`src/rtl/cim_serial_add_sequencer.sv`:
```
// Bit-serial, bit-sliced add sequencer for the CIM datapath: walks operand
// rows, drives dual-port SRAM reads, steps the lane carry and writes sums back.
// Ports: sys_clk_in/sys_reset_in; start_in/abort_in command; a/b/dst_base_in,
// width_m1_in, carry_init_in command fields; result_in adder sum slice;
// sram_* port controls; read_sel_out; load/update_carry_out, carry_out;
// busy_out, done_out status.
module cim_serial_add_sequencer #(
  parameter int ADDR_WIDTH = 8
) (
  input  logic                  sys_clk_in,
  input  logic                  sys_reset_in,
  input  logic                  start_in,
  input  logic                  abort_in,
  input  logic [ADDR_WIDTH-1:0] a_base_in,
  input  logic [ADDR_WIDTH-1:0] b_base_in,
  input  logic [ADDR_WIDTH-1:0] dst_base_in,
  input  logic [4:0]            width_m1_in,
  input  logic                  carry_init_in,
  input  logic [31:0]           result_in,
  output logic [ADDR_WIDTH-1:0] sram_addr_a_out,
  output logic [ADDR_WIDTH-1:0] sram_addr_b_out,
  output logic [31:0]           sram_data_a_out,
  output logic                  sram_wren_a_out,
  output logic [3:0]            read_sel_out,
  output logic                  load_carry_out,
  output logic [31:0]           carry_out,
  output logic                  update_carry_out,
  output logic                  busy_out,
  output logic                  done_out
);

  typedef enum logic [2:0] {
    IDLE,
    LOAD,
    READ,
    WRITE,
    DONE
  } state_t;

  state_t state, state_nx;

  logic [4:0]            k, k_nx;
  logic [ADDR_WIDTH-1:0] a_base, b_base, dst_base;
  logic [4:0]            width_m1;
  logic                  carry_init;
  logic [ADDR_WIDTH-1:0] k_ext;

  assign k_ext = ADDR_WIDTH'(k);

  always_ff @(posedge sys_clk_in or negedge sys_reset_in) begin
    if (!sys_reset_in) begin
      state      <= IDLE;
      k          <= '0;
      a_base     <= '0;
      b_base     <= '0;
      dst_base   <= '0;
      width_m1   <= '0;
      carry_init <= 1'b0;
    end else begin
      state <= state_nx;
      k     <= k_nx;
      if (state == IDLE && start_in) begin
        a_base     <= a_base_in;
        b_base     <= b_base_in;
        dst_base   <= dst_base_in;
        width_m1   <= width_m1_in;
        carry_init <= carry_init_in;
      end
    end
  end

  always_comb begin
    state_nx         = state;
    k_nx             = k;
    sram_addr_a_out  = '0;
    sram_addr_b_out  = '0;
    sram_data_a_out  = '0;
    sram_wren_a_out  = 1'b0;
    read_sel_out     = 4'h0;
    load_carry_out   = 1'b0;
    carry_out        = '0;
    update_carry_out = 1'b0;
    busy_out         = 1'b0;
    done_out         = 1'b0;

    unique case (state)
      IDLE: begin
        if (start_in) begin
          state_nx = LOAD;
          k_nx     = '0;
        end
      end
      LOAD: begin
        busy_out       = 1'b1;
        read_sel_out   = 4'h8;
        load_carry_out = 1'b1;
        carry_out      = {32{carry_init}};
        state_nx       = READ;
      end
      READ: begin
        busy_out        = 1'b1;
        read_sel_out    = 4'h8;
        sram_addr_a_out = a_base + k_ext;
        sram_addr_b_out = b_base + k_ext;
        state_nx        = WRITE;
      end
      WRITE: begin
        busy_out         = 1'b1;
        read_sel_out     = 4'h8;
        sram_addr_a_out  = dst_base + k_ext;
        sram_data_a_out  = result_in;
        // abort gates the write in the same cycle
        sram_wren_a_out  = !abort_in;
        update_carry_out = 1'b1;
        if (k == width_m1) begin
          state_nx = DONE;
        end else begin
          k_nx     = k + 5'd1;
          state_nx = READ;
        end
      end
      DONE: begin
        busy_out     = 1'b1;
        read_sel_out = 4'h8;
        done_out     = 1'b1;
        state_nx     = IDLE;
      end
      default: state_nx = IDLE;
    endcase

    if (state != IDLE && abort_in) begin
      state_nx = IDLE;
    end
  end

endmodule
```
`config.mk`:
```
export PLATFORM = ihp-sg13g2
export DESIGN_NAME = cim_serial_add_sequencer
export DESIGN_NICKNAME = d
export VERILOG_FILES = /design/src/rtl/cim_serial_add_sequencer.sv
export SDC_FILE = /design/constraint.sdc
export NUM_CORES = 1
export LEC_CHECK = 0
export BUFFER_PORTS_ARGS = -buffer_cell sg13g2_buf_2
export CAP_MARGIN = 30
export CORE_MARGIN = 20
export CORE_UTILIZATION = 52
export DETAILED_ROUTE_END_ITERATION = 8
export GPL_TIMING_DRIVEN = 0
export PLACE_DENSITY = 0.92
export SETUP_SLACK_MARGIN = 0.1
export SLEW_MARGIN = 40
export SYNTH_ARGS = -nofsm -noshare
export SYNTH_HDL_FRONTEND = slang
export SYNTH_SLANG_ARGS = --single-unit
```
`constraint.sdc`:
```
create_clock -name sys_clk_in -period 3.7 [get_ports sys_clk_in]
set_clock_uncertainty 0.2 [all_clocks]
set_input_delay 0.74 -clock sys_clk_in [delete_from_list [all_inputs] [get_ports sys_clk_in]]
set_output_delay 0.74 -clock sys_clk_in [all_outputs]
set_load 0.05 [all_outputs]
```
==> impl_metrics.toml, run 1 <==
[run_status]
status = "finished, final reports clean"

[pwr]
p_total_mw = 1.68
swShare_pct = 35.3
powerDensity_nw_per_um2 = 260
p_sw_mw = 0.594
power_leakage_nw = 184
pwr-share-clk_pct = 10.8
max-vdd-ir-drop_mv = 1.62
seqPwrFrac_pct = 45.6
p_int_mw = 1.09
comb_power_share_pct = 43.6

[placement]
place_inst = 489
dpl.hpwl_um = 11700
place_congestion = 0.545
io_buffers = 151

[critical_path]
cp-end-kind = "output pin"
start_kind = "register"
crit_required_ns = 2.76
arrival_ns = 1.82
rr_worst_depth = 8
worstPathMaxFanout = 8
critical_path_class = "reg -> out"

[timing]
post-route-period-util_pct = 74.6
worst_pin_slew_ns = 0.314
fanout_violations = 0
final.setup.tns_ns = 0
max_freq_mhz = 362
layout_min_cycle_time_ns = 2.76
hold_viol_final = 0
setup_viol = 0
rsz0062_at_grt = "no"
final-max-slew-violation-count = 0
slew_headroom_pct = 87.5

[global_routing]
antenna_found_initial = 0
grt_pass1_wl_um = 19600
grt_pass1_vias = 2630
grt_max_degree = 9
grt.total_usage_pct = 9.88
grt-ovfl-total = 0

[die]
fp-row-count = 24
fp.dieH_um = 136
die_x_um = 136
taps = 0
io_pins = 155
core-area_sq_um = 8670
die_area_sq_um = 18500
initial_core_util_pct = 55.2

[clocking]
numCtsBuffers = 9
h-tree-depth = 3
cts_sinks = 38
cts_resized = 0
clk_transition_reported_paths_ns = 0.04
post-cts-setup-buffers = 0
cts_hold_repair.buffers = 0
clockBufferDepth = 2
root_buffer = "buf_4"
clkLatencyLatePin_ns = 0.22
cts_tree = "built"

[layout]
diodes = 0
final_cells = 500
area_growth_pct = 35.6
seqCellArea_sq_um = 1860
drive_gt1_share_pct = 33.4
multi_input_area_sq_um = 2440
fin_nets = 566
fillers = 400

[synthesis]
synth_area_sq_um = 4780
ys_ff_latch = 38
synthDistinctLibCells = 31
ys_warn_count = 1
synth_cells = 312
synth_top_cell_by_area = "dfrbpq_1"
seq_area_frac_synth_pct = 39.0
synthTopCellsByArea = "dfrbpq_1 (39%), mux2_1 (15%), and2_1 (8.7%), buf_1 (7.0%), xnor2_1 (5.8%)"
synth.avg_cell_area_sq_um = 15.3
yosys.area.top_type_share_pct = 39.0

[route]
wl_metal3_um = 6880
remaining_drc_errors = 0
detail_route.wl_per_cell_um = 27.6
wl_um = 13800
metal2_length_um = 6390
dr_total_vias = 2691
dr.pass1.iters = 4
final_antenna_net_count = 0
viasPerCell = 5.38
drt_iter0_drc = 179
wl_metal4_um = 507

[hold_path]
min_path_type = "reg -> reg"
holdPathStages = 1

[job]
cap_violations = 0
cell usage in the layout (no fill, tap or decap), types with 3 or more instances in the layout:
master      n
tielo       3
inv_1      15
a21o_1      4
buf_1      70
a22oi_1     3
a21oi_1    10
nor3_1      8
buf_2     154
nand3_1     4
nand2b_1    4
xor2_1      9
nand2_1    10
or2_1       5
xnor2_1    19
mux2_1     39
and2_1     46
a221oi_1    4
o21ai_1     5
nor2b_1     3
nor2_1     24
buf_4      10
dfrbpq_1   38
stage by stage:
| step | worst slack (ns) | instance area, sq um | hold WS, ns | utilization (%) |
|---|---|---|---|---|
| final | 0.940 | 6480 | 0.119 | 74.8 |
| after global routing | 0.797 | 6480 | 0.130 | 74.8 |
| after CTS | 0.931 | 6480 | 0.123 | 74.8 |
| after detailed placement | 1.19 | 6340 | 0.112 | 73.1 |
| after global placement | 1.28 | 6160 | 0.109 | 71.1 |
| after floorplan | 1.41 | 4790 | 0.0981 | - |
registers in the layout, indices dropped and copies added, names as in the netlist:
| name | cells |
|---|---|
| carry_init | 1 |
| k | 5 |
| a_base | 8 |
| dst_base | 8 |
| width_m1 | 5 |
| state | 3 |
| b_base | 8 |
critical path, cell delays in order, from the launching register on:
cell,delay (ns)
dfrbpq_1,0.25
nand3b_1,0.11
buf_4,0.13
buf_2,0.11
buf_1,0.18
mux2_1,0.25
nand2b_1,0.07
nor3_1,0.04
a21o_1,0.12
or4_1,0.20
buf_2,0.15
routing by layer:
metal	track usage (%)	share of wire (%)	up-vias
Metal5	0	0.25	-
Metal4	0	3.7	2
Metal3	15.9	50	74
Metal2	24.7	46	1218
Metal1	-	-	1397
layout make-up:
| type | count | share of cell area (%) |
|---|---|---|
| multi-input combinational | 209 | 37.7 |
| sequential | 38 | 28.7 |
| timing repair buffer | 175 | 23.8 |
| buffer | 51 | 6.16 |
| clock buffer | 9 | 2.02 |
| inverter | 13 | 1.09 |
| tie | 3 | 0.336 |
| clock inverter | 2 | 0.168 |
worst paths after layout:
kind | start | end | slack (ns)
max in group asynchronous | sys_reset_in | a_base[3]$_DFFE_PN0P_ | 2.08
min | a_base[2]$_DFFE_PN0P_ | a_base[2]$_DFFE_PN0P_ | 0.12
min in group asynchronous | sys_reset_in | width_m1[0]$_DFFE_PN0P_ | 0.64
max | state[2]$_DFFE_PN0P_ | sram_addr_a_out[6] | 0.94
max reg2reg | k[0]$_DFFE_PN0P_ | k[4]$_DFFE_PN0P_ | 1.94
min reg2reg | a_base[2]$_DFFE_PN0P_ | a_base[2]$_DFFE_PN0P_ | 0.12
power groups by stage:
stage	Sequential, mW	Combinational (mW)	Clock (mW)
4_1_cts	0.768	0.735	0.187
6_report	0.768	0.734	0.183
3_5_place_dp	0.774	0.728	0
2_1_floorplan	0.755	0.531	0
3_3_place_gp	0.769	0.689	0
5_1_grt	0.776	0.778	0.203
Yosys cell counts:
cell,n
buf_4,1
a21o_1,4
and4_1,2
nand2_1,10
nor2_1,24
nor2b_1,3
a21oi_1,10
o21ai_1,5
dfrbpq_1,38
buf_2,3
xnor2_1,19
buf_1,46
tielo,1
nand2b_1,4
xor2_1,9
mux2_2,2
inv_1,13
a22oi_1,3
nand3_1,4
mux2_1,39
nor4_1,2
or4_1,1
nand4_1,1
and3_1,1
nor3_1,8
buf_8,1
or2_1,5
a221oi_1,4
and2_1,46
or3_1,2
nand3b_1,1
cells by family after synthesis:
logic type / after synthesis / synth area share, %
AOI/OAI and AO/OA: 26 / 5.81
other: 1 / 0.152
and+or+nand+nor: 114 / 21.1
DFF: 38 / 39.0
xor gates and xnor gates: 28 / 8.50
buffers and inverters: 64 / 9.83
muxes: 41 / 15.6
Note: power is estimated with default switching activity, not from simulation.
==> inputs of run 2 (changes only) <==
--- a/config.mk
+++ b/config.mk
@@ -8,10 +8,10 @@
 export BUFFER_PORTS_ARGS = -buffer_cell sg13g2_buf_2
 export CAP_MARGIN = 30
 export CORE_MARGIN = 20
-export CORE_UTILIZATION = 52
+export CORE_UTILIZATION = 48
 export DETAILED_ROUTE_END_ITERATION = 8
 export GPL_TIMING_DRIVEN = 0
-export PLACE_DENSITY = 0.92
+export PLACE_DENSITY = 0.86
 export SETUP_SLACK_MARGIN = 0.1
 export SLEW_MARGIN = 40
 export SYNTH_ARGS = -nofsm -noshare
==> constraint.sdc (replaced) <==
create_clock -name sys_clk_in -period 2.8 [get_ports sys_clk_in]
set_clock_uncertainty 0.2 [all_clocks]
set_input_delay 0.56 -clock sys_clk_in [delete_from_list [all_inputs] [get_ports sys_clk_in]]
set_output_delay 0.56 -clock sys_clk_in [all_outputs]
set_load 0.05 [all_outputs]
==> run 2 against run 1 <==
Effect of this change:
- worst setup slack got worse by 0.70 ns
- clock power increased by 33%
- highest routed layer is now Metal4
- sequential cell count unchanged
- critical path depth unchanged
- critical endpoint unchanged
- largest cell class unchanged
- die area increased by 5.8%
- total power increased by 32%
==> impl_metrics.toml, run 2 (synthesized netlist as in run 1, its figures left out) <==
[placement]
dpl_cell_area_sq_um = 6340
place_congestion = 0.666
io_buffers = 151
dpl.hpwl_um = 11500
dpl_worst_slack_ns = 0.407

[global_routing]
grt.total_usage_pct = 9.16
grt_pass1_vias = 2619
grt-ovfl-total = 0
grt_max_degree = 9
grt_pass1_wl_um = 19500
antenna_found_initial = 0

[timing]
hold_viol_final = 0
final-max-slew-violation-count = 0
layout_min_cycle_time_ns = 2.56
max_freq_mhz = 391
worst_pin_slew_ns = 0.264
post-route-period-util_pct = 91.4
fanout_violations = 0
slew_headroom_pct = 89.5
final.setup.tns_ns = 0
setup_ws_ns = 0.242
rsz0062_at_grt = "no"
setup_viol = 0

[die]
core-area_sq_um = 9390
die_x_um = 140
fp.dieH_um = 140
die_area_sq_um = 19500
initial_core_util_pct = 50.9
taps = 0
fp-row-count = 25
io_pins = 155

[clocking]
clockBufferDepth = 2
root_buffer = "buf_4"
clkLatencyLatePin_ns = 0.23
cts_sinks = 38
h-tree-depth = 3
cts_hold_repair.buffers = 0
numCtsBuffers = 9
cts_tree = "built"
post-cts-setup-buffers = 0
clk_transition_reported_paths_ns = 0.04

[pwr]
p_total_mw = 2.22
power_leakage_nw = 228
powerDensity_nw_per_um2 = 342
max-vdd-ir-drop_mv = 3.20

[layout]
final_common_cell = "buf_2"
largestRegisters = "a_base: 8 flops, b_base: 8 flops, dst_base: 8 flops"
fin_area_sq_um = 6480
diodes = 0
area_growth_pct = 35.6
fin_nets = 566
drive_gt1_share_pct = 33.6
fillers = 469
final_cell_mix = "buf_2 (155), buf_1 (69), and2_1 (46)"

[critical_path]
start_kind = "register"
max_stage_delay_ns = 0.25
crit_required_ns = 2.04
worstPathMaxFanout = 8
cp-end-kind = "output pin"
crit_slowest_cell = "dfrbpq_1"
arrival_ns = 1.80
critical_path_class = "reg -> out"
path_cells = "nand3b_1 -> buf_4 -> buf_2 -> buf_2 -> mux2_1 -> nand2b_1 -> nor3_1 -> a21o_1 -> or4_1 -> buf_2"
cpMostUsedCell = "buf_2"

[route]
final_antenna_net_count = 0
viasPerCell = 5.27
drt_iter0_drc = 144
dr.pass1.iters = 4
remaining_drc_errors = 0
detail_route.wl_per_cell_um = 26.8
wl_um = 13400
dr_total_vias = 2636

[job]
cap_violations = 0

[hold_path]
min_path_type = "reg -> reg"

[run_status]
status = "finished, final reports clean"
run 2: cell count changes in the layout (fill, tap and decap cells not counted):
| cell | change |
|---|---|
| buf_2 | +1 |
| buf_1 | -1 |
run 2: final timing paths:
kind	end	depth (start not counted)	slack (ns)	from
worst min-delay path	a_base[7]$_DFFE_PN0P_	1	0.12	a_base[7]$_DFFE_PN0P_
worst max register to register	width_m1[4]$_DFFE_PN0P_	6	1.20	state[2]$_DFFE_PN0P_
worst max-delay path	sram_addr_a_out[6]	10	0.24	state[2]$_DFFE_PN0P_
min in group asynchronous	k[4]$_DFFE_PN0P_	2	0.52	sys_reset_in
max in group asynchronous	a_base[1]$_DFFE_PN0P_	4	1.32	sys_reset_in
worst min register to register	a_base[7]$_DFFE_PN0P_	1	0.12	a_base[7]$_DFFE_PN0P_
run 2: layer usage:
layer   part of all wire [%]  vias up  GRT usage, %  wire length (um)
Metal5                     0        -             0                 0
Metal4                   2.5        0         0.239               334
Metal3                    51       72          15.4              6870
Metal2                    46     1165          21.7              6210
Metal1                     -     1399             -                 -
run 2: repair_timing:
item | CTS | global route
resized for setup | 0 | 1
setup endpoints to repair | 0 | 2
endpoints found under the hold margin | 0 | 0
run 2: where the power goes:
| group | internal (mW) | switching [mW] |
|---|---|---|
| Sequential | 0.936 | 0.0785 |
| Combinational | 0.384 | 0.575 |
| Clock | 0.120 | 0.124 |
run 2: area by class of cell:
type | count | area [sq um] | share of cell area (%)
multi-input combinational | 209 | 2440 | 37.7
sequential | 38 | 1860 | 28.7
timing repair buffer | 175 | 1550 | 23.9
buffer | 51 | 399 | 6.16
clock buffer | 9 | 131 | 2.02
inverter | 13 | 70.8 | 1.09
tie | 3 | 21.8 | 0.336
clock inverter | 2 | 10.9 | 0.168
run 2: through the flow:
step / hold WS (ns) / instances / util (%)
2_1_floorplan: 0.0981 / 314 / -
3_3_place_gp: 0.109 / 465 / 65.6
3_5_place_dp: 0.109 / 489 / 67.5
4_1_cts: 0.123 / 500 / 69.0
5_1_grt: 0.128 / 500 / 69.0
6_report: 0.118 / 500 / 69.0
run 2: critical path, delay by kind of cell, from the launching register on:
kind | cells | cell delay, ns
buffers and inverters | 4 | 0.54
DFF | 1 | 0.25
and+or+nand+nor | 4 | 0.43
AOI/OAI and AO/OA | 1 | 0.12
muxes | 1 | 0.22
==> inputs of run 3 (changes only) <==
--- a/config.mk
+++ b/config.mk
@@ -8,10 +8,10 @@
 export BUFFER_PORTS_ARGS = -buffer_cell sg13g2_buf_2
 export CAP_MARGIN = 30
 export CORE_MARGIN = 20
-export CORE_UTILIZATION = 48
+export CORE_UTILIZATION = 45
 export DETAILED_ROUTE_END_ITERATION = 8
 export GPL_TIMING_DRIVEN = 0
-export PLACE_DENSITY = 0.86
+export PLACE_DENSITY = 0.81
 export SETUP_SLACK_MARGIN = 0.1
 export SLEW_MARGIN = 40
 export SYNTH_ARGS = -nofsm -noshare
==> run 3 against run 2 <==
Effect of this change:
- wire length down 1.1%
- sequential cell count unchanged
- total power about the same
- first-iteration DRC count down 4.9%
- register-to-register slack worse by 0.06 ns
- critical path type unchanged
==> impl_metrics.toml, run 3 (synthesized netlist as in run 1, its figures left out) <==
[run_status]
status = "finished, final reports clean"

[timing]
post-route-period-util_pct = 90.7
max_freq_mhz = 394
setup_viol = 0
slew_headroom_pct = 89.8
layout_min_cycle_time_ns = 2.54
fanout_violations = 0
hold_viol_final = 0
worst_pin_slew_ns = 0.256
final.setup.tns_ns = 0
rsz0062_at_grt = "no"
final-max-slew-violation-count = 0

[die]
taps = 0
die_x_um = 143
fp-row-count = 26
fp.dieH_um = 143
io_pins = 155
die_area_sq_um = 20500
initial_core_util_pct = 47.3
core-area_sq_um = 10100

[hold_path]
min_path_type = "reg -> reg"
holdCritStartpoint = "dst_base[6]$_DFFE_PN0P_"

[critical_path]
r2r_slack_ns = 1.14
crit_slowest_cell = "dfrbpq_1"
max_stage_delay_ns = 0.23
arrival_ns = 1.78
cpMostUsedCell = "buf_2"
critical_path_class = "reg -> out"
cp-end-kind = "output pin"
crit_required_ns = 2.04
critPathTopFamily = "buffers and inverters"
crit_buf_inv = 3
path_cells = "buf_2 -> buf_1 -> a21oi_1 -> o21ai_1 -> a221oi_1 -> nor4_1 -> xnor2_1 -> nor2_1 -> buf_2"
start_kind = "register"
regToRegStartpoint = "k[0]$_DFFE_PN0P_"
worstPathMaxFanout = 8
crit_start = "k[0]$_DFFE_PN0P_"

[route]
remaining_drc_errors = 0
wl_um = 13300
dr_total_vias = 2585
viasPerCell = 5.17
final_antenna_net_count = 0
drt_iter0_drc = 137
detail_route.wl_per_cell_um = 26.5
dr.pass1.iters = 4

[layout]
final_cells = 500
final_common_cell = "buf_2"
diodes = 0
fillers = 530
multi_input_area_sq_um = 2440
final_cell_mix = "buf_2 (155), buf_1 (69), and2_1 (46)"
seqCellArea_sq_um = 1860
area_growth_pct = 35.6
drive_gt1_share_pct = 33.6
utilization_pct = 64.2
fin_nets = 566
largestRegisters = "a_base: 8 flops, b_base: 8 flops, dst_base: 8 flops"

[pwr]
swShare_pct = 35.1
power_leakage_nw = 270
powerDensity_nw_per_um2 = 342
p_int_mw = 1.44
pwr-share-clk_pct = 11.0
seqPwrFrac_pct = 45.7
comb_power_share_pct = 43.2
p_sw_mw = 0.780
max-vdd-ir-drop_mv = 3.46

[global_routing]
antenna_found_initial = 0
grt_max_degree = 9
grt_pass1_wl_um = 18500
grt-ovfl-total = 0
grt_pass1_vias = 2582
grt.total_usage_pct = 8.47

[job]
cap_violations = 0

[clocking]
cts_tree = "built"
post-cts-setup-buffers = 0
cts_resized = 0
numCtsBuffers = 9
cts_hold_repair.buffers = 0
clkLatencyLatePin_ns = 0.22
h-tree-depth = 3
root_buffer = "buf_4"
cts_sinks = 38
clockBufferDepth = 2
clk_transition_reported_paths_ns = 0.04

[placement]
place_congestion = 0.529
place_inst = 489
io_buffers = 151
dpl.hpwl_um = 11300
-- run 3: cell counts in the layout (fill, tap and decap cells not counted) --
No cell type changed its count.
-- run 3: layout make-up --
| type | count | area share, % |
|---|---|---|
| Multi-Input combinational cell | 209 | 37.7 |
| Sequential cell | 38 | 28.7 |
| Timing Repair Buffer | 175 | 23.9 |
| Buffer | 51 | 6.16 |
| Clock buffer | 9 | 2.02 |
| Inverter | 13 | 1.09 |
| Tie cell | 3 | 0.336 |
| Clock inverter | 2 | 0.168 |
-- run 3: power groups by stage --
| stage | Combinational, mW | Sequential [mW] | Clock (mW) |
|---|---|---|---|
| final | 0.959 | 1.02 | 0.245 |
| after global routing | 1.02 | 1.03 | 0.274 |
| after CTS | 0.960 | 1.02 | 0.256 |
| after detailed placement | 0.955 | 1.03 | 0 |
| after global placement | 0.913 | 1.02 | 0 |
| after floorplan | 0.702 | 0.997 | 0 |
-- run 3: per-layer routing --
metal,track usage (%),vias up,wire length (um)
Metal5,0,-,1
Metal3,15.3,40,7190
Metal2,18.9,1152,5850
Metal1,-,1391,-
Metal4,0,2,222
-- run 3: through the flow --
stage                     setup slack [ns]  hold WS [ns]  cell area [sq um]  power (mW)
final                                0.261         0.120               6480        2.22
after global routing                 0.110         0.133               6480        2.32
after CTS                            0.163         0.124               6480        2.23
after detailed placement             0.430         0.110               6340        1.98
after global placement               0.553         0.110               6160        1.93
after floorplan                      0.687        0.0981               4790        1.70
-- run 3: worst paths after layout --
check | endpoint | depth (start not counted)
max reg2reg | k[4]$_DFFE_PN0P_ | 8
min in group asynchronous | k[0]$_DFFE_PN0P_ | 2
max in group asynchronous | dst_base[3]$_DFFE_PN0P_ | 4
min | dst_base[6]$_DFFE_PN0P_ | 1
min reg2reg | dst_base[6]$_DFFE_PN0P_ | 1
max | sram_addr_b_out[7] | 9
